## config.mk

```make
export PLATFORM = ihp-sg13g2
export DESIGN_NAME = airlock_sequencer_flat
export DESIGN_NICKNAME = d
export VERILOG_FILES = /design/src/rtl/airlock_sequencer_if.sv /design/src/rtl/airlock_sequencer.sv /design/src/flat_wrapper.sv
export SDC_FILE = /design/constraint.sdc
export NUM_CORES = 1
export LEC_CHECK = 0
export BUFFER_PORTS_ARGS = -buffer_cell sg13g2_buf_2
export CORE_AREA = 20 20 83 86
export DETAILED_ROUTE_END_ITERATION = 8
export DIE_AREA = 0 0 103 106
export MAX_ROUTING_LAYER = Metal4
export PLACE_DENSITY = 0.78
export SETUP_SLACK_MARGIN = 0.4
export SKIP_CTS_REPAIR_TIMING = 1
export SLEW_MARGIN = 20
export SYNTH_ARGS = -nofsm -noshare
export SYNTH_HDL_FRONTEND = slang
export SYNTH_SLANG_ARGS = --single-unit
```

## constraint.sdc

```tcl
create_clock -name clk -period 1.3 [get_ports clk]
set_input_delay 0.065 -clock clk [delete_from_list [all_inputs] [get_ports clk]]
set_output_delay 0.065 -clock clk [all_outputs]
set_load 0.01 [all_outputs]
```

## src/rtl/airlock_sequencer_if.sv

```systemverilog
// ----------------------------------------------------------------------------
// airlock_sequencer_if: request/grant and actuator bundle of the airlock
// Rev 1.0
// ----------------------------------------------------------------------------
`default_nettype none

interface airlock_sequencer_if;
  logic       arriveReq;
  logic       departReq;
  logic       arriveGrant;
  logic       departGrant;
  logic       innerOpen;
  logic       outerOpen;
  logic       pressurizeCmd;
  logic       evacuateCmd;
  logic       busy;
  logic       done;
  logic [1:0] occupancy;
  logic       full;
  logic       empty;
  logic [2:0] debugState;

  modport slave (
    input  arriveReq, departReq,
    output arriveGrant, departGrant, innerOpen, outerOpen, pressurizeCmd,
           evacuateCmd, busy, done, occupancy, full, empty, debugState
  );

  modport master (
    output arriveReq, departReq,
    input  arriveGrant, departGrant, innerOpen, outerOpen, pressurizeCmd,
           evacuateCmd, busy, done, occupancy, full, empty, debugState
  );
endinterface

`default_nettype wire

```

## src/rtl/airlock_sequencer.sv

```systemverilog
// ----------------------------------------------------------------------------
// airlock_sequencer: round-robin arbiter and interlocked airlock phase sequencer
// Rev 1.0
// ----------------------------------------------------------------------------
`default_nettype none

module airlock_sequencer #(
  parameter int CAPACITY    = 3,
  parameter int PUMP_CYCLES = 8,
  parameter int DOOR_CYCLES = 4
) (
  input  logic                clk,
  input  logic                rst,
  airlock_sequencer_if.slave  bus
);

  localparam int c_max_len = (PUMP_CYCLES > DOOR_CYCLES) ? PUMP_CYCLES : DOOR_CYCLES;
  localparam int c_cw      = $clog2(c_max_len + 1);

  localparam logic [c_cw-1:0] c_pump_last = c_cw'(PUMP_CYCLES - 1);
  localparam logic [c_cw-1:0] c_door_last = c_cw'(DOOR_CYCLES - 1);
  localparam logic [1:0]      c_capacity  = 2'(CAPACITY);

  typedef enum logic [2:0] {
    S_IDLE     = 3'd0,
    S_PUMP_PRE = 3'd1,
    S_DOOR1    = 3'd2,
    S_PUMP_MID = 3'd3,
    S_DOOR2    = 3'd4,
    S_DONE     = 3'd5
  } state_e;

  state_e          state_q, state_d;
  logic [c_cw-1:0] cnt_q, cnt_d;
  logic            dir_q, dir_d;       // 0 = arrival, 1 = departure
  logic            press_q, press_d;   // chamber currently pressurized
  logic            last_q, last_d;     // direction served most recently
  logic [1:0]      occ_q, occ_d;

  logic arr_grant_q, arr_grant_d;
  logic dep_grant_q, dep_grant_d;
  logic inner_q, inner_d;
  logic outer_q, outer_d;
  logic pcmd_q, pcmd_d;
  logic ecmd_q, ecmd_d;
  logic busy_q, busy_d;
  logic done_q, done_d;

  logic full_w;
  logic empty_w;
  logic arr_elig_w;
  logic dep_elig_w;
  logic pick_dep_w;

  assign full_w     = (occ_q == c_capacity);
  assign empty_w    = (occ_q == 2'd0);
  assign arr_elig_w = bus.arriveReq && !full_w;
  assign dep_elig_w = bus.departReq && !empty_w;
  // On a tie the direction not served last time wins.
  assign pick_dep_w = dep_elig_w && (!arr_elig_w || !last_q);

  always_comb begin
    state_d     = state_q;
    cnt_d       = cnt_q + 1'b1;
    dir_d       = dir_q;
    press_d     = press_q;
    last_d      = last_q;
    occ_d       = occ_q;
    arr_grant_d = 1'b0;
    dep_grant_d = 1'b0;

    case (state_q)
      S_IDLE: begin
        cnt_d = '0;
        if (arr_elig_w || dep_elig_w) begin
          dir_d       = pick_dep_w;
          arr_grant_d = !pick_dep_w;
          dep_grant_d = pick_dep_w;
          // Pre-pump only when the chamber is not already at the near-side pressure.
          state_d     = (pick_dep_w == press_q) ? S_DOOR1 : S_PUMP_PRE;
        end
      end
      S_PUMP_PRE: begin
        if (cnt_q == c_pump_last) begin
          state_d = S_DOOR1;
          cnt_d   = '0;
        end
      end
      S_DOOR1: begin
        if (cnt_q == c_door_last) begin
          state_d = S_PUMP_MID;
          cnt_d   = '0;
        end
      end
      S_PUMP_MID: begin
        if (cnt_q == c_pump_last) begin
          state_d = S_DOOR2;
          cnt_d   = '0;
        end
      end
      S_DOOR2: begin
        if (cnt_q == c_door_last) begin
          state_d = S_DONE;
          cnt_d   = '0;
        end
      end
      S_DONE: begin
        state_d = S_IDLE;
        cnt_d   = '0;
        occ_d   = dir_q ? (occ_q - 2'd1) : (occ_q + 2'd1);
        press_d = !dir_q;
        last_d  = dir_q;
      end
      default: begin
        state_d = S_IDLE;
        cnt_d   = '0;
      end
    endcase

    inner_d = ((state_d == S_DOOR1) && dir_d)  || ((state_d == S_DOOR2) && !dir_d);
    outer_d = ((state_d == S_DOOR1) && !dir_d) || ((state_d == S_DOOR2) && dir_d);
    pcmd_d  = ((state_d == S_PUMP_PRE) && dir_d)  || ((state_d == S_PUMP_MID) && !dir_d);
    ecmd_d  = ((state_d == S_PUMP_PRE) && !dir_d) || ((state_d == S_PUMP_MID) && dir_d);
    busy_d  = (state_d != S_IDLE);
    done_d  = (state_d == S_DONE);
  end

  always_ff @(posedge clk) begin
    if (rst) begin
      state_q     <= S_IDLE;
      cnt_q       <= '0;
      dir_q       <= 1'b0;
      press_q     <= 1'b1;
      last_q      <= 1'b1;
      occ_q       <= 2'd0;
      arr_grant_q <= 1'b0;
      dep_grant_q <= 1'b0;
      inner_q     <= 1'b0;
      outer_q     <= 1'b0;
      pcmd_q      <= 1'b0;
      ecmd_q      <= 1'b0;
      busy_q      <= 1'b0;
      done_q      <= 1'b0;
    end else begin
      state_q     <= state_d;
      cnt_q       <= cnt_d;
      dir_q       <= dir_d;
      press_q     <= press_d;
      last_q      <= last_d;
      occ_q       <= occ_d;
      arr_grant_q <= arr_grant_d;
      dep_grant_q <= dep_grant_d;
      inner_q     <= inner_d;
      outer_q     <= outer_d;
      pcmd_q      <= pcmd_d;
      ecmd_q      <= ecmd_d;
      busy_q      <= busy_d;
      done_q      <= done_d;
    end
  end

  assign bus.arriveGrant   = arr_grant_q;
  assign bus.departGrant   = dep_grant_q;
  assign bus.innerOpen     = inner_q;
  assign bus.outerOpen     = outer_q;
  assign bus.pressurizeCmd = pcmd_q;
  assign bus.evacuateCmd   = ecmd_q;
  assign bus.busy          = busy_q;
  assign bus.done          = done_q;
  assign bus.occupancy     = occ_q;
  assign bus.full          = full_w;
  assign bus.empty         = empty_w;
  assign bus.debugState    = state_q;

endmodule

`default_nettype wire

```

## src/flat_wrapper.sv

```systemverilog
// flat-port wrapper written by rule: the top's interface ports become plain ports
module airlock_sequencer_flat 
#(
  parameter int CAPACITY    = 3,
  parameter int PUMP_CYCLES = 8,
  parameter int DOOR_CYCLES = 4
)
  (clk, rst, bus_arriveReq, bus_departReq, bus_arriveGrant, bus_departGrant, bus_innerOpen, bus_outerOpen, bus_pressurizeCmd, bus_evacuateCmd, bus_busy, bus_done, bus_occupancy, bus_full, bus_empty, bus_debugState);
  airlock_sequencer_if bus_i ();
  input  logic clk;
  input  logic rst;
  input wire logic [$bits(bus_i.arriveReq)-1:0] bus_arriveReq;
  input wire logic [$bits(bus_i.departReq)-1:0] bus_departReq;
  output wire logic [$bits(bus_i.arriveGrant)-1:0] bus_arriveGrant;
  output wire logic [$bits(bus_i.departGrant)-1:0] bus_departGrant;
  output wire logic [$bits(bus_i.innerOpen)-1:0] bus_innerOpen;
  output wire logic [$bits(bus_i.outerOpen)-1:0] bus_outerOpen;
  output wire logic [$bits(bus_i.pressurizeCmd)-1:0] bus_pressurizeCmd;
  output wire logic [$bits(bus_i.evacuateCmd)-1:0] bus_evacuateCmd;
  output wire logic [$bits(bus_i.busy)-1:0] bus_busy;
  output wire logic [$bits(bus_i.done)-1:0] bus_done;
  output wire logic [$bits(bus_i.occupancy)-1:0] bus_occupancy;
  output wire logic [$bits(bus_i.full)-1:0] bus_full;
  output wire logic [$bits(bus_i.empty)-1:0] bus_empty;
  output wire logic [$bits(bus_i.debugState)-1:0] bus_debugState;
  assign bus_i.arriveReq = bus_arriveReq;
  assign bus_i.departReq = bus_departReq;
  assign bus_arriveGrant = bus_i.arriveGrant;
  assign bus_departGrant = bus_i.departGrant;
  assign bus_innerOpen = bus_i.innerOpen;
  assign bus_outerOpen = bus_i.outerOpen;
  assign bus_pressurizeCmd = bus_i.pressurizeCmd;
  assign bus_evacuateCmd = bus_i.evacuateCmd;
  assign bus_busy = bus_i.busy;
  assign bus_done = bus_i.done;
  assign bus_occupancy = bus_i.occupancy;
  assign bus_full = bus_i.full;
  assign bus_empty = bus_i.empty;
  assign bus_debugState = bus_i.debugState;
  airlock_sequencer #(.CAPACITY(CAPACITY), .PUMP_CYCLES(PUMP_CYCLES), .DOOR_CYCLES(DOOR_CYCLES)) u_core (.clk(clk), .rst(rst), .bus(bus_i));
endmodule
```

==> results of run 1 <==
layout make-up:
| class | count | share of cell area (%) |
|---|---|---|
| Clock buffer | 7 | 2.419 |
| Tie cell | 20 | 5.865 |
| Multi-Input combinational cell | 80 | 35.12 |
| Timing Repair Buffer | 43 | 14.74 |
| Sequential cell | 20 | 40.10 |
| Inverter | 7 | 1.760 |
per-stage QoR:
step,setup WS [ps],instance area (um2)
after global routing,-17.81,2475
after CTS,8.447,2268
final,47.88,2475
after global placement,90.91,2208
after detailed placement,34.20,2208
after floorplan,150.9,2045
power by group:
group          switching [mW]  internal [mW]
combinational          0.0683         0.0491
sequential            0.00742          0.846
clock                   0.132         0.0936
total                   0.208          0.989
worst max-delay path, delay by kind of cell (launching register included):
family / cells / cell delay [ps]
flops: 1 / 210
simple gates: 4 / 540
compound gates: 1 / 200
mux: 1 / 170
kinds of logic (layout without fill, tap and decap cells):
kind of cell              after synthesis  in the layout  share of synthesized area (%)
AOI/OAI and AO/OA                      19             19                          9.910
and+or+nand+nor                        51             51                          25.80
xor gates and xnor gates                6              6                          4.620
other                                   1             20                         0.3850
buffers and inverters                   9             57                          3.465
DFF                                    20             20                          51.98
muxes                                   4              4                          3.850
cell usage in the layout (no fill, tap or decap), types with 2 or more instances in the layout:
master            n
sg13g2_buf_1     24
sg13g2_nor3_1     4
sg13g2_tiehi     20
sg13g2_and2_1     3
sg13g2_a21oi_2    2
sg13g2_dfrbpq_2   7
sg13g2_and3_1     3
sg13g2_inv_1      6
sg13g2_or2_1      2
sg13g2_nor2_1    14
sg13g2_nand2_2    3
sg13g2_o21ai_1    6
sg13g2_xnor2_1    5
sg13g2_nand2_1    5
sg13g2_buf_2     25
sg13g2_a21oi_1    6
sg13g2_a21o_1     3
sg13g2_dfrbpq_1  13
sg13g2_nor3_2     5
sg13g2_nand3_1    4
sg13g2_mux2_1     4
sg13g2_a22oi_1    2
worst max path at each step:
| stage | start | end | slack, ps |
|---|---|---|---|
| after CTS | u_core.bus.debugState[0] | u_core.bus.pressurizeCmd | 8 |
| after global placement | u_core.bus.debugState[0] | u_core.bus.pressurizeCmd | 90 |
| final | u_core.bus.debugState[0] | u_core.bus.pressurizeCmd | 50 |
| after global routing | u_core.bus.debugState[0] | u_core.bus.pressurizeCmd | -20 |
| after floorplan | u_core.bus.debugState[0] | u_core.bus.evacuateCmd | 150 |
| after detailed placement | u_core.bus.debugState[0] | u_core.bus.pressurizeCmd | 30 |
routing by layer:
metal   vias to the layer above  part of all wire [%]
Metal2                      432                    63
Metal5                        -                     0
Metal3                       32                    33
Metal1                      501                     -
Metal4                        0                   4.7
==> flow_results.org, run 1 <==
** CTS
- TritonCTS built the clock tree.
- The clock passes through at most 2 buffers.
- Sink count of the clock tree :: 20
- The clock tree synthesis step divided the H-tree into 2 levels.
- Number of buffers created by CTS :: 5
- Clock network latency to the later pin of the worst-skew pair :: 200 ps
- Clock-pin slew of the registers on the worst-case setup and hold paths :: roughly 60 ps
- The cell sitting at the root of the clock tree is a sg13g2_buf_2.

** GRT
- The layer flagged by global routing as most heavily used is Metal2.
- Global routing used a little over an eighth of the available Metal2 tracks.
- GRT Overall Usage :: 6.348%
- First-pass GRT wire length :: 5.176 mm
- The via count of the first global-routing pass was 850.
- In the global route stage, Metal3 resource usage came out at between 5 and 6%.
- Metal4 track utilization from global routing :: less than 1%
- Largest net degree at the start of global routing :: 9
- Total grt overflow :: 0
- Initial antenna violation count :: 0

** STA
- Maximum achievable frequency :: 798.6 MHz
- The worst path needs 1252 ps of the cycle, external delays included.
- On the final layout, the worst clock skew is approximately 2.0 ps.
- Setup repair after global routing missed its margin :: true
- In the finished design, the share of the clock period the worst path needs comes to 96.32%.
- Max-fanout violation count :: 0
- In the final timing run, aggregate negative setup slack is 0 ps.
- Endpoints failing hold :: 0
- Worst-Margin Slew :: 209.8 ps
- Hold slack final :: 10.61 ps
- Headroom to the max-slew limit :: roughly nine tenths
- Count of pins over their slew limit :: 0
- Final setup violation count :: 0

** Detailed routing
- The first detailed-routing pass took 4 iterations.
- Detail-routed via count per cell :: between 5 and 6
- For this block, the initial DRC count from the detailed router was 96.
- Vias :: slightly below 1k
- After detailed routing, the number of remaining DRC violations is 0.
- The routed design has 3.854 mm of wire.
- After detailed routing, the average wire length per cell comes to ~22 um.
- Wire segments on Metal3 add up to roughly 1.3 mm in the final route.
- Metal2 WL :: roughly 2.4 mm
- Number of antenna-violating nets in the routed design :: 0
- Routed length on Metal4 :: roughly 180 um

** Cells and area
- In the final layout, the share of cells above drive strength 1 is 27.68%.
- Summing all multi-input logic gate instances after layout gives 869.1 um2.
- Measured on the finished design, the core utilization comes to 65.58%.
- Area growth from synthesis to layout :: 31.28%
- For this run, the number of standard cells in the final layout without fillers is between 150 and 200.
- Fill cells in the final layout number a little over 200.
- Count of nets after finishing :: 181
- Largest register by flop count :: u_core.cnt_q
- Storage cell area :: roughly 1000 um2
- The number of antenna diodes in the final layout is 0.
- Flip-flop count of the largest register, all copies and words added :: 4

** Logic synthesis
- The mapped netlist covers around 1900 um2.
- Synth area leaders :: sg13g2_dfrbpq_1 52%, sg13g2_nor2_1 5.8%, sg13g2_nor3_2 4.3%
- Averaged over all synthesized cells, the footprint is 17.14 um2.
- The synthesized design spends more area on one cell type than any other, namely sg13g2_dfrbpq_1.
- Of the synthesized area, sequential elements account for 51.98%.
- Synthesis produced 110 cells.
- Portion of synthesized cell area occupied by the leading cell type :: 51.98%
- Among all flip-flop cells after synthesis, the most frequent one is sg13g2_dfrbpq_1.
- For this run, the number of Yosys warnings is 1.
- In the post-synthesis netlist, the cell with the most instances is sg13g2_dfrbpq_1.
- The synthesized design contains 20 register bits.
- Unique cell type count in the Yosys netlist :: 27
- Top cells by count, synth :: 20 x sg13g2_dfrbpq_1, 15 x sg13g2_nor2_1, 8 x sg13g2_a21oi_1, 8 x sg13g2_nand2_1

** Placement
- Port buffer count :: 18
- Detailed placement ended at an HPWL of 2.649 mm.
- Including well taps, the total number of placed cells is ~150.
- Routability-driven placement finished with a final weighted congestion of a little under 0.6.

** Min path
- Source of the worst hold timing path :: rst
- The tightest min-delay check is of the in2reg type.
- Worst Hold Path Cells :: 2
- The path with the worst hold slack has its endpoint at u_core.bus.occupancy[1].

** Critical path
- In this run the critical register-to-register path is captured at u_core.bus.pressurizeCmd.
- The cell that appears most often on the critical path is sg13g2_nor3_2.
- Among all stages on the critical path, the largest delay is contributed by sg13g2_dfrbpq_2.
- Critical Path Fanout Max :: 6
- STA classifies the critical path startpoint as a flip-flop.
- The largest single stage delay on the critical path is 210 ps.
- Reg2Reg Launch Point :: u_core.bus.debugState[0]
- Counting cells, the worst reg-to-reg path comes to 6.
- STA classifies the critical path endpoint as a flip-flop.
- Required time at the endpoint of the critical path :: between 1000 and 1500 ps
- For the worst setup path, the data arrival time is 1320 ps.
- Crit path kind :: reg2reg
- Cell-by-cell listing of the critical path :: or2_1 -> nand2b_2 -> nor3_2 -> a22oi_1 -> mux2_1 -> nor3_2
- In this run the register-to-register setup slack is 50 ps.

** Pwr
- Power per unit of standard cell area :: 483.7 nW/um2
- The analysis attributes to cell leakage a power of 90.75 nW.
- Summing internal, switching and leakage power gives 1.197 mW.
- IR analysis of the VDD net gives a maximum drop of 3.748 mV.

** Floorplan
- Total core area :: 3774 um2
- The floorplan step set the die height to 106 um.
- Effective utilization at floorplan :: between 40 and 50%
- In this run the core area contains 16 standard-cell rows.
- The flow inserted 0 tap cells.
- Number of placed I/O pins :: 19
- The die covers 10,920 um2.
- Die width :: 103 um

** Job
- Across the run, the number of max-cap violations was 0.

** Outcome
- The flow ran to the end, and the final reports show no timing, DRC or antenna violations.
(Power assumes the default switching activity.)
==> run 2: changes to the inputs <==
Settings changed: RECOVER_POWER set to 50.
==> flow_results.org, run 2 (synthesis gave the netlist of run 1 again) <==
** Outcome
- Outcome: completed (unchanged).

** Critical path
- The startpoint type of the worst setup path was a flip-flop (unchanged).
- Crit path kind :: reg2reg (unchanged)
- The maximum single-stage delay on the critical path was 220 ps (was 210 ps).
- Critical Path Fanout Max :: 6 (unchanged)
- The required arrival time at the worst endpoint is 1370 ps (about the same).
- Cell-by-cell listing of the critical path :: or2_1 -> nand2b_2 -> nor3_2 -> a22oi_1 -> mux2_1 -> nor3_2 (unchanged)
- The arrival time at the worst endpoint was 1330 ps (was 1320 ps).
- The critical path endpoint category is a flip-flop (unchanged).
- Cell repeated most along the worst path :: sg13g2_nor3_2 (unchanged)
- The cell with the biggest individual delay on the critical path was sg13g2_dfrbpq_2 (unchanged).

** STA
- The final-report setup violation count came to 0 (unchanged).
- The final count of pins violating max slew came to 0 (unchanged).
- Maximum achievable frequency :: 791.9 MHz (was 798.6 MHz)
- The transition time at the pin with the least slew margin is 210.4 ps (was 209.8 ps).
- The final sum of negative setup slack came to 0 ps (unchanged).
- The final critical-path share of the clock period is 97.14% (was 96.32%).
- Headroom to the max-slew limit :: 91.61% (was 91.63%)
- Shortest period the worst path allows :: 1263 ps (was 1252 ps)
- The number of max-fanout violations in the final report came to 0 (unchanged).
- Setup repair after global routing missed its margin :: true (unchanged)
- Clk_skew :: 2.271 ps (was 1.990 ps)
- Endpoints failing hold :: 0 (unchanged)

** CTS
- CTS tree :: built (unchanged)
- Sink count of the clock tree :: 20 (unchanged)
- The clock transition at the register clock pins on the worst setup and hold paths after CTS was 60 ps (about the same).
- CTS root buffer :: sg13g2_buf_2 (unchanged)
- H-tree depth :: 2 (unchanged)
- Largest buffer count on any clock path :: 2 (unchanged)
- Clock network latency to the later pin of the worst-skew pair :: 200 ps (about the same)
- The clock buffer count from CTS came to 5 (unchanged).

** Detailed routing
- The total wire length is 3.808 mm (was 3.854 mm).
- The number of vias per cell after detailed routing is 5.395 (was 5.452).
- Vias :: 955 (was 965)
- The violation count after the first detailed-routing iteration was 98 (was 96).
- The DRC violations left was 0 (unchanged).
- Number of detailed-route iterations in the first pass :: 4 (unchanged)
- DR WL/cell :: 21.51 um (was 21.77 um)
- The count of nets left with antenna violations after detail routing is 0 (unchanged).

** Pwr
- Power per unit of standard cell area :: 488.1 nW/um2 (was 483.7 nW/um2)
- Power after layout :: 1.192 mW (was 1.197 mW)
- The maximum vdd ir drop is 3.729 mV (was 3.748 mV).
- Pleak :: 90.31 nW (was 90.75 nW)

** Floorplan
- Die area :: 10,920 um2 (unchanged)
- Effective utilization at floorplan :: 49.95% (unchanged)
- The horizontal die dimension was 103 um (unchanged).
- The number of tap cells inserted is 0 (unchanged).
- The die outline height was 106 um (unchanged).
- Number of rows created at floorplan :: 16 (unchanged)
- Number of placed I/O pins :: 19 (unchanged)
- Total core area :: 3774 um2 (unchanged)

** GRT
- GRT Overall Usage :: 6.348% (unchanged)
- The overflow left after global routing is 0 (unchanged).
- The via count of the first global-routing pass is 850 (unchanged).
- The wire length of the first global-routing pass was 5.176 mm (unchanged).
- Initial antenna violation count :: 0 (unchanged)
- The pin count of the biggest net entering global routing was 9 (unchanged).

** Cells and area
- The number of nets in the layout was 181 (unchanged).
- Largest register by flop count :: u_core.cnt_q (unchanged)
- The number of flip-flops under the largest register name came to 4 (unchanged).
- Top library cells by usage in the layout, fill and taps aside :: 34 x sg13g2_buf_1, 20 x sg13g2_tiehi, 16 x sg13g2_dfrbpq_1, 15 x sg13g2_buf_2, 14 x sg13g2_nor2_1 (was 25 x sg13g2_buf_2, 24 x sg13g2_buf_1, 20 x sg13g2_tiehi, 14 x sg13g2_nor2_1, 13 x sg13g2_dfrbpq_1)
- The number of filler instances in the final layout is 214 (was 205).
- The growth of design area from synthesis to finish is 29.55% (was 31.28%).
- The sequential cell area is 987.0 um2 (was 992.5 um2).
- The most common library cell in the layout ignoring fill and taps was sg13g2_buf_1 (was sg13g2_buf_2).
- The area of all placed cells without fillers was 2442 um2 (was 2475 um2).
- The number of antenna repair diodes came to 0 (unchanged).
- The multi-input logic area was 865.5 um2 (was 869.1 um2).
- The final cell count without fillers is 177 (unchanged).
- The share of final-layout standard cells stronger than drive strength 1 is 19.21% (was 27.68%).
- Finished Core Util :: 64.71% (was 65.58%)

** Placement
- Estimated wirelength of the detail-placed design :: 2.649 mm (unchanged)
- The total instance count after detailed placement came to 148 (unchanged).
- Global placement routability congestion :: 0.5870 (unchanged)
- The placement-stage cell area is 2208 um2 (unchanged).
- The count of buffers inserted at the top-level ports was 18 (unchanged).

** Job
- The max-cap violation count is 0 (unchanged).

** Min path
- Class of the most critical hold timing path :: in2reg (unchanged)
## run 2: cell types whose count changed in the layout (fill, tap and decap cells not counted)
cell | before | now
sg13g2_dfrbpq_1 | 13 | 16
sg13g2_buf_2 | 25 | 15
sg13g2_dfrbpq_2 | 7 | 4
sg13g2_nand2_1 | 5 | 6
sg13g2_inv_4 | 1 | 0
sg13g2_nand2_2 | 3 | 2
sg13g2_inv_1 | 6 | 7
sg13g2_buf_1 | 24 | 34
## run 2: area by class of cell
| class | count | area share, % |
|---|---|---|
| clock buffer | 7 | 2.452 |
| inverter | 7 | 1.560 |
| sequential | 20 | 40.42 |
| tie | 20 | 5.944 |
| timing repair buffer | 43 | 14.19 |
| multi-input combinational | 80 | 35.44 |
## run 2: metal layers
metal,wire (um),up-vias,track usage (%),part of all wire [%]
Metal5,0,-,-,0
Metal4,196,0,0.1839,5.1
Metal2,2375,420,13.70,62
Metal3,1236,33,5.497,32
Metal1,-,502,-,-
## run 2: worst max-delay path: cells and delay by family, from the launching register on
| family | cells | cell delay (ps) |
|---|---|---|
| AND/OR/NAND/NOR | 4 | 550 |
| multiplexers | 1 | 170 |
| AO/OA/AOI/OAI | 1 | 200 |
| flip-flops | 1 | 220 |
## run 2: worst paths after layout
check	from	to	slack [ps]	depth (start not counted)
worst max register to register	u_core.bus.debugState[0]	u_core.bus.pressurizeCmd	40	6
worst min-delay path	rst	u_core.bus.occupancy[1]	10	2
worst max-delay path	u_core.bus.debugState[0]	u_core.bus.pressurizeCmd	40	6
worst min register to register	u_core.cnt_q[0]	u_core.cnt_q[1]	340	2
## run 2: where the power goes
part / switching [mW] / internal [mW]
clock network: 0.131 / 0.0936
registers: 0.00729 / 0.846
logic: 0.0678 / 0.0468
## run 2: metrics by stage
stage	hold WS, ps	setup slack, ps
4_1_cts	11.70	8.447
3_5_place_dp	222.4	34.20
6_report	13.38	37.23
3_3_place_gp	223.3	90.91
2_1_floorplan	162.4	150.9
5_1_grt	4.392	-22.16
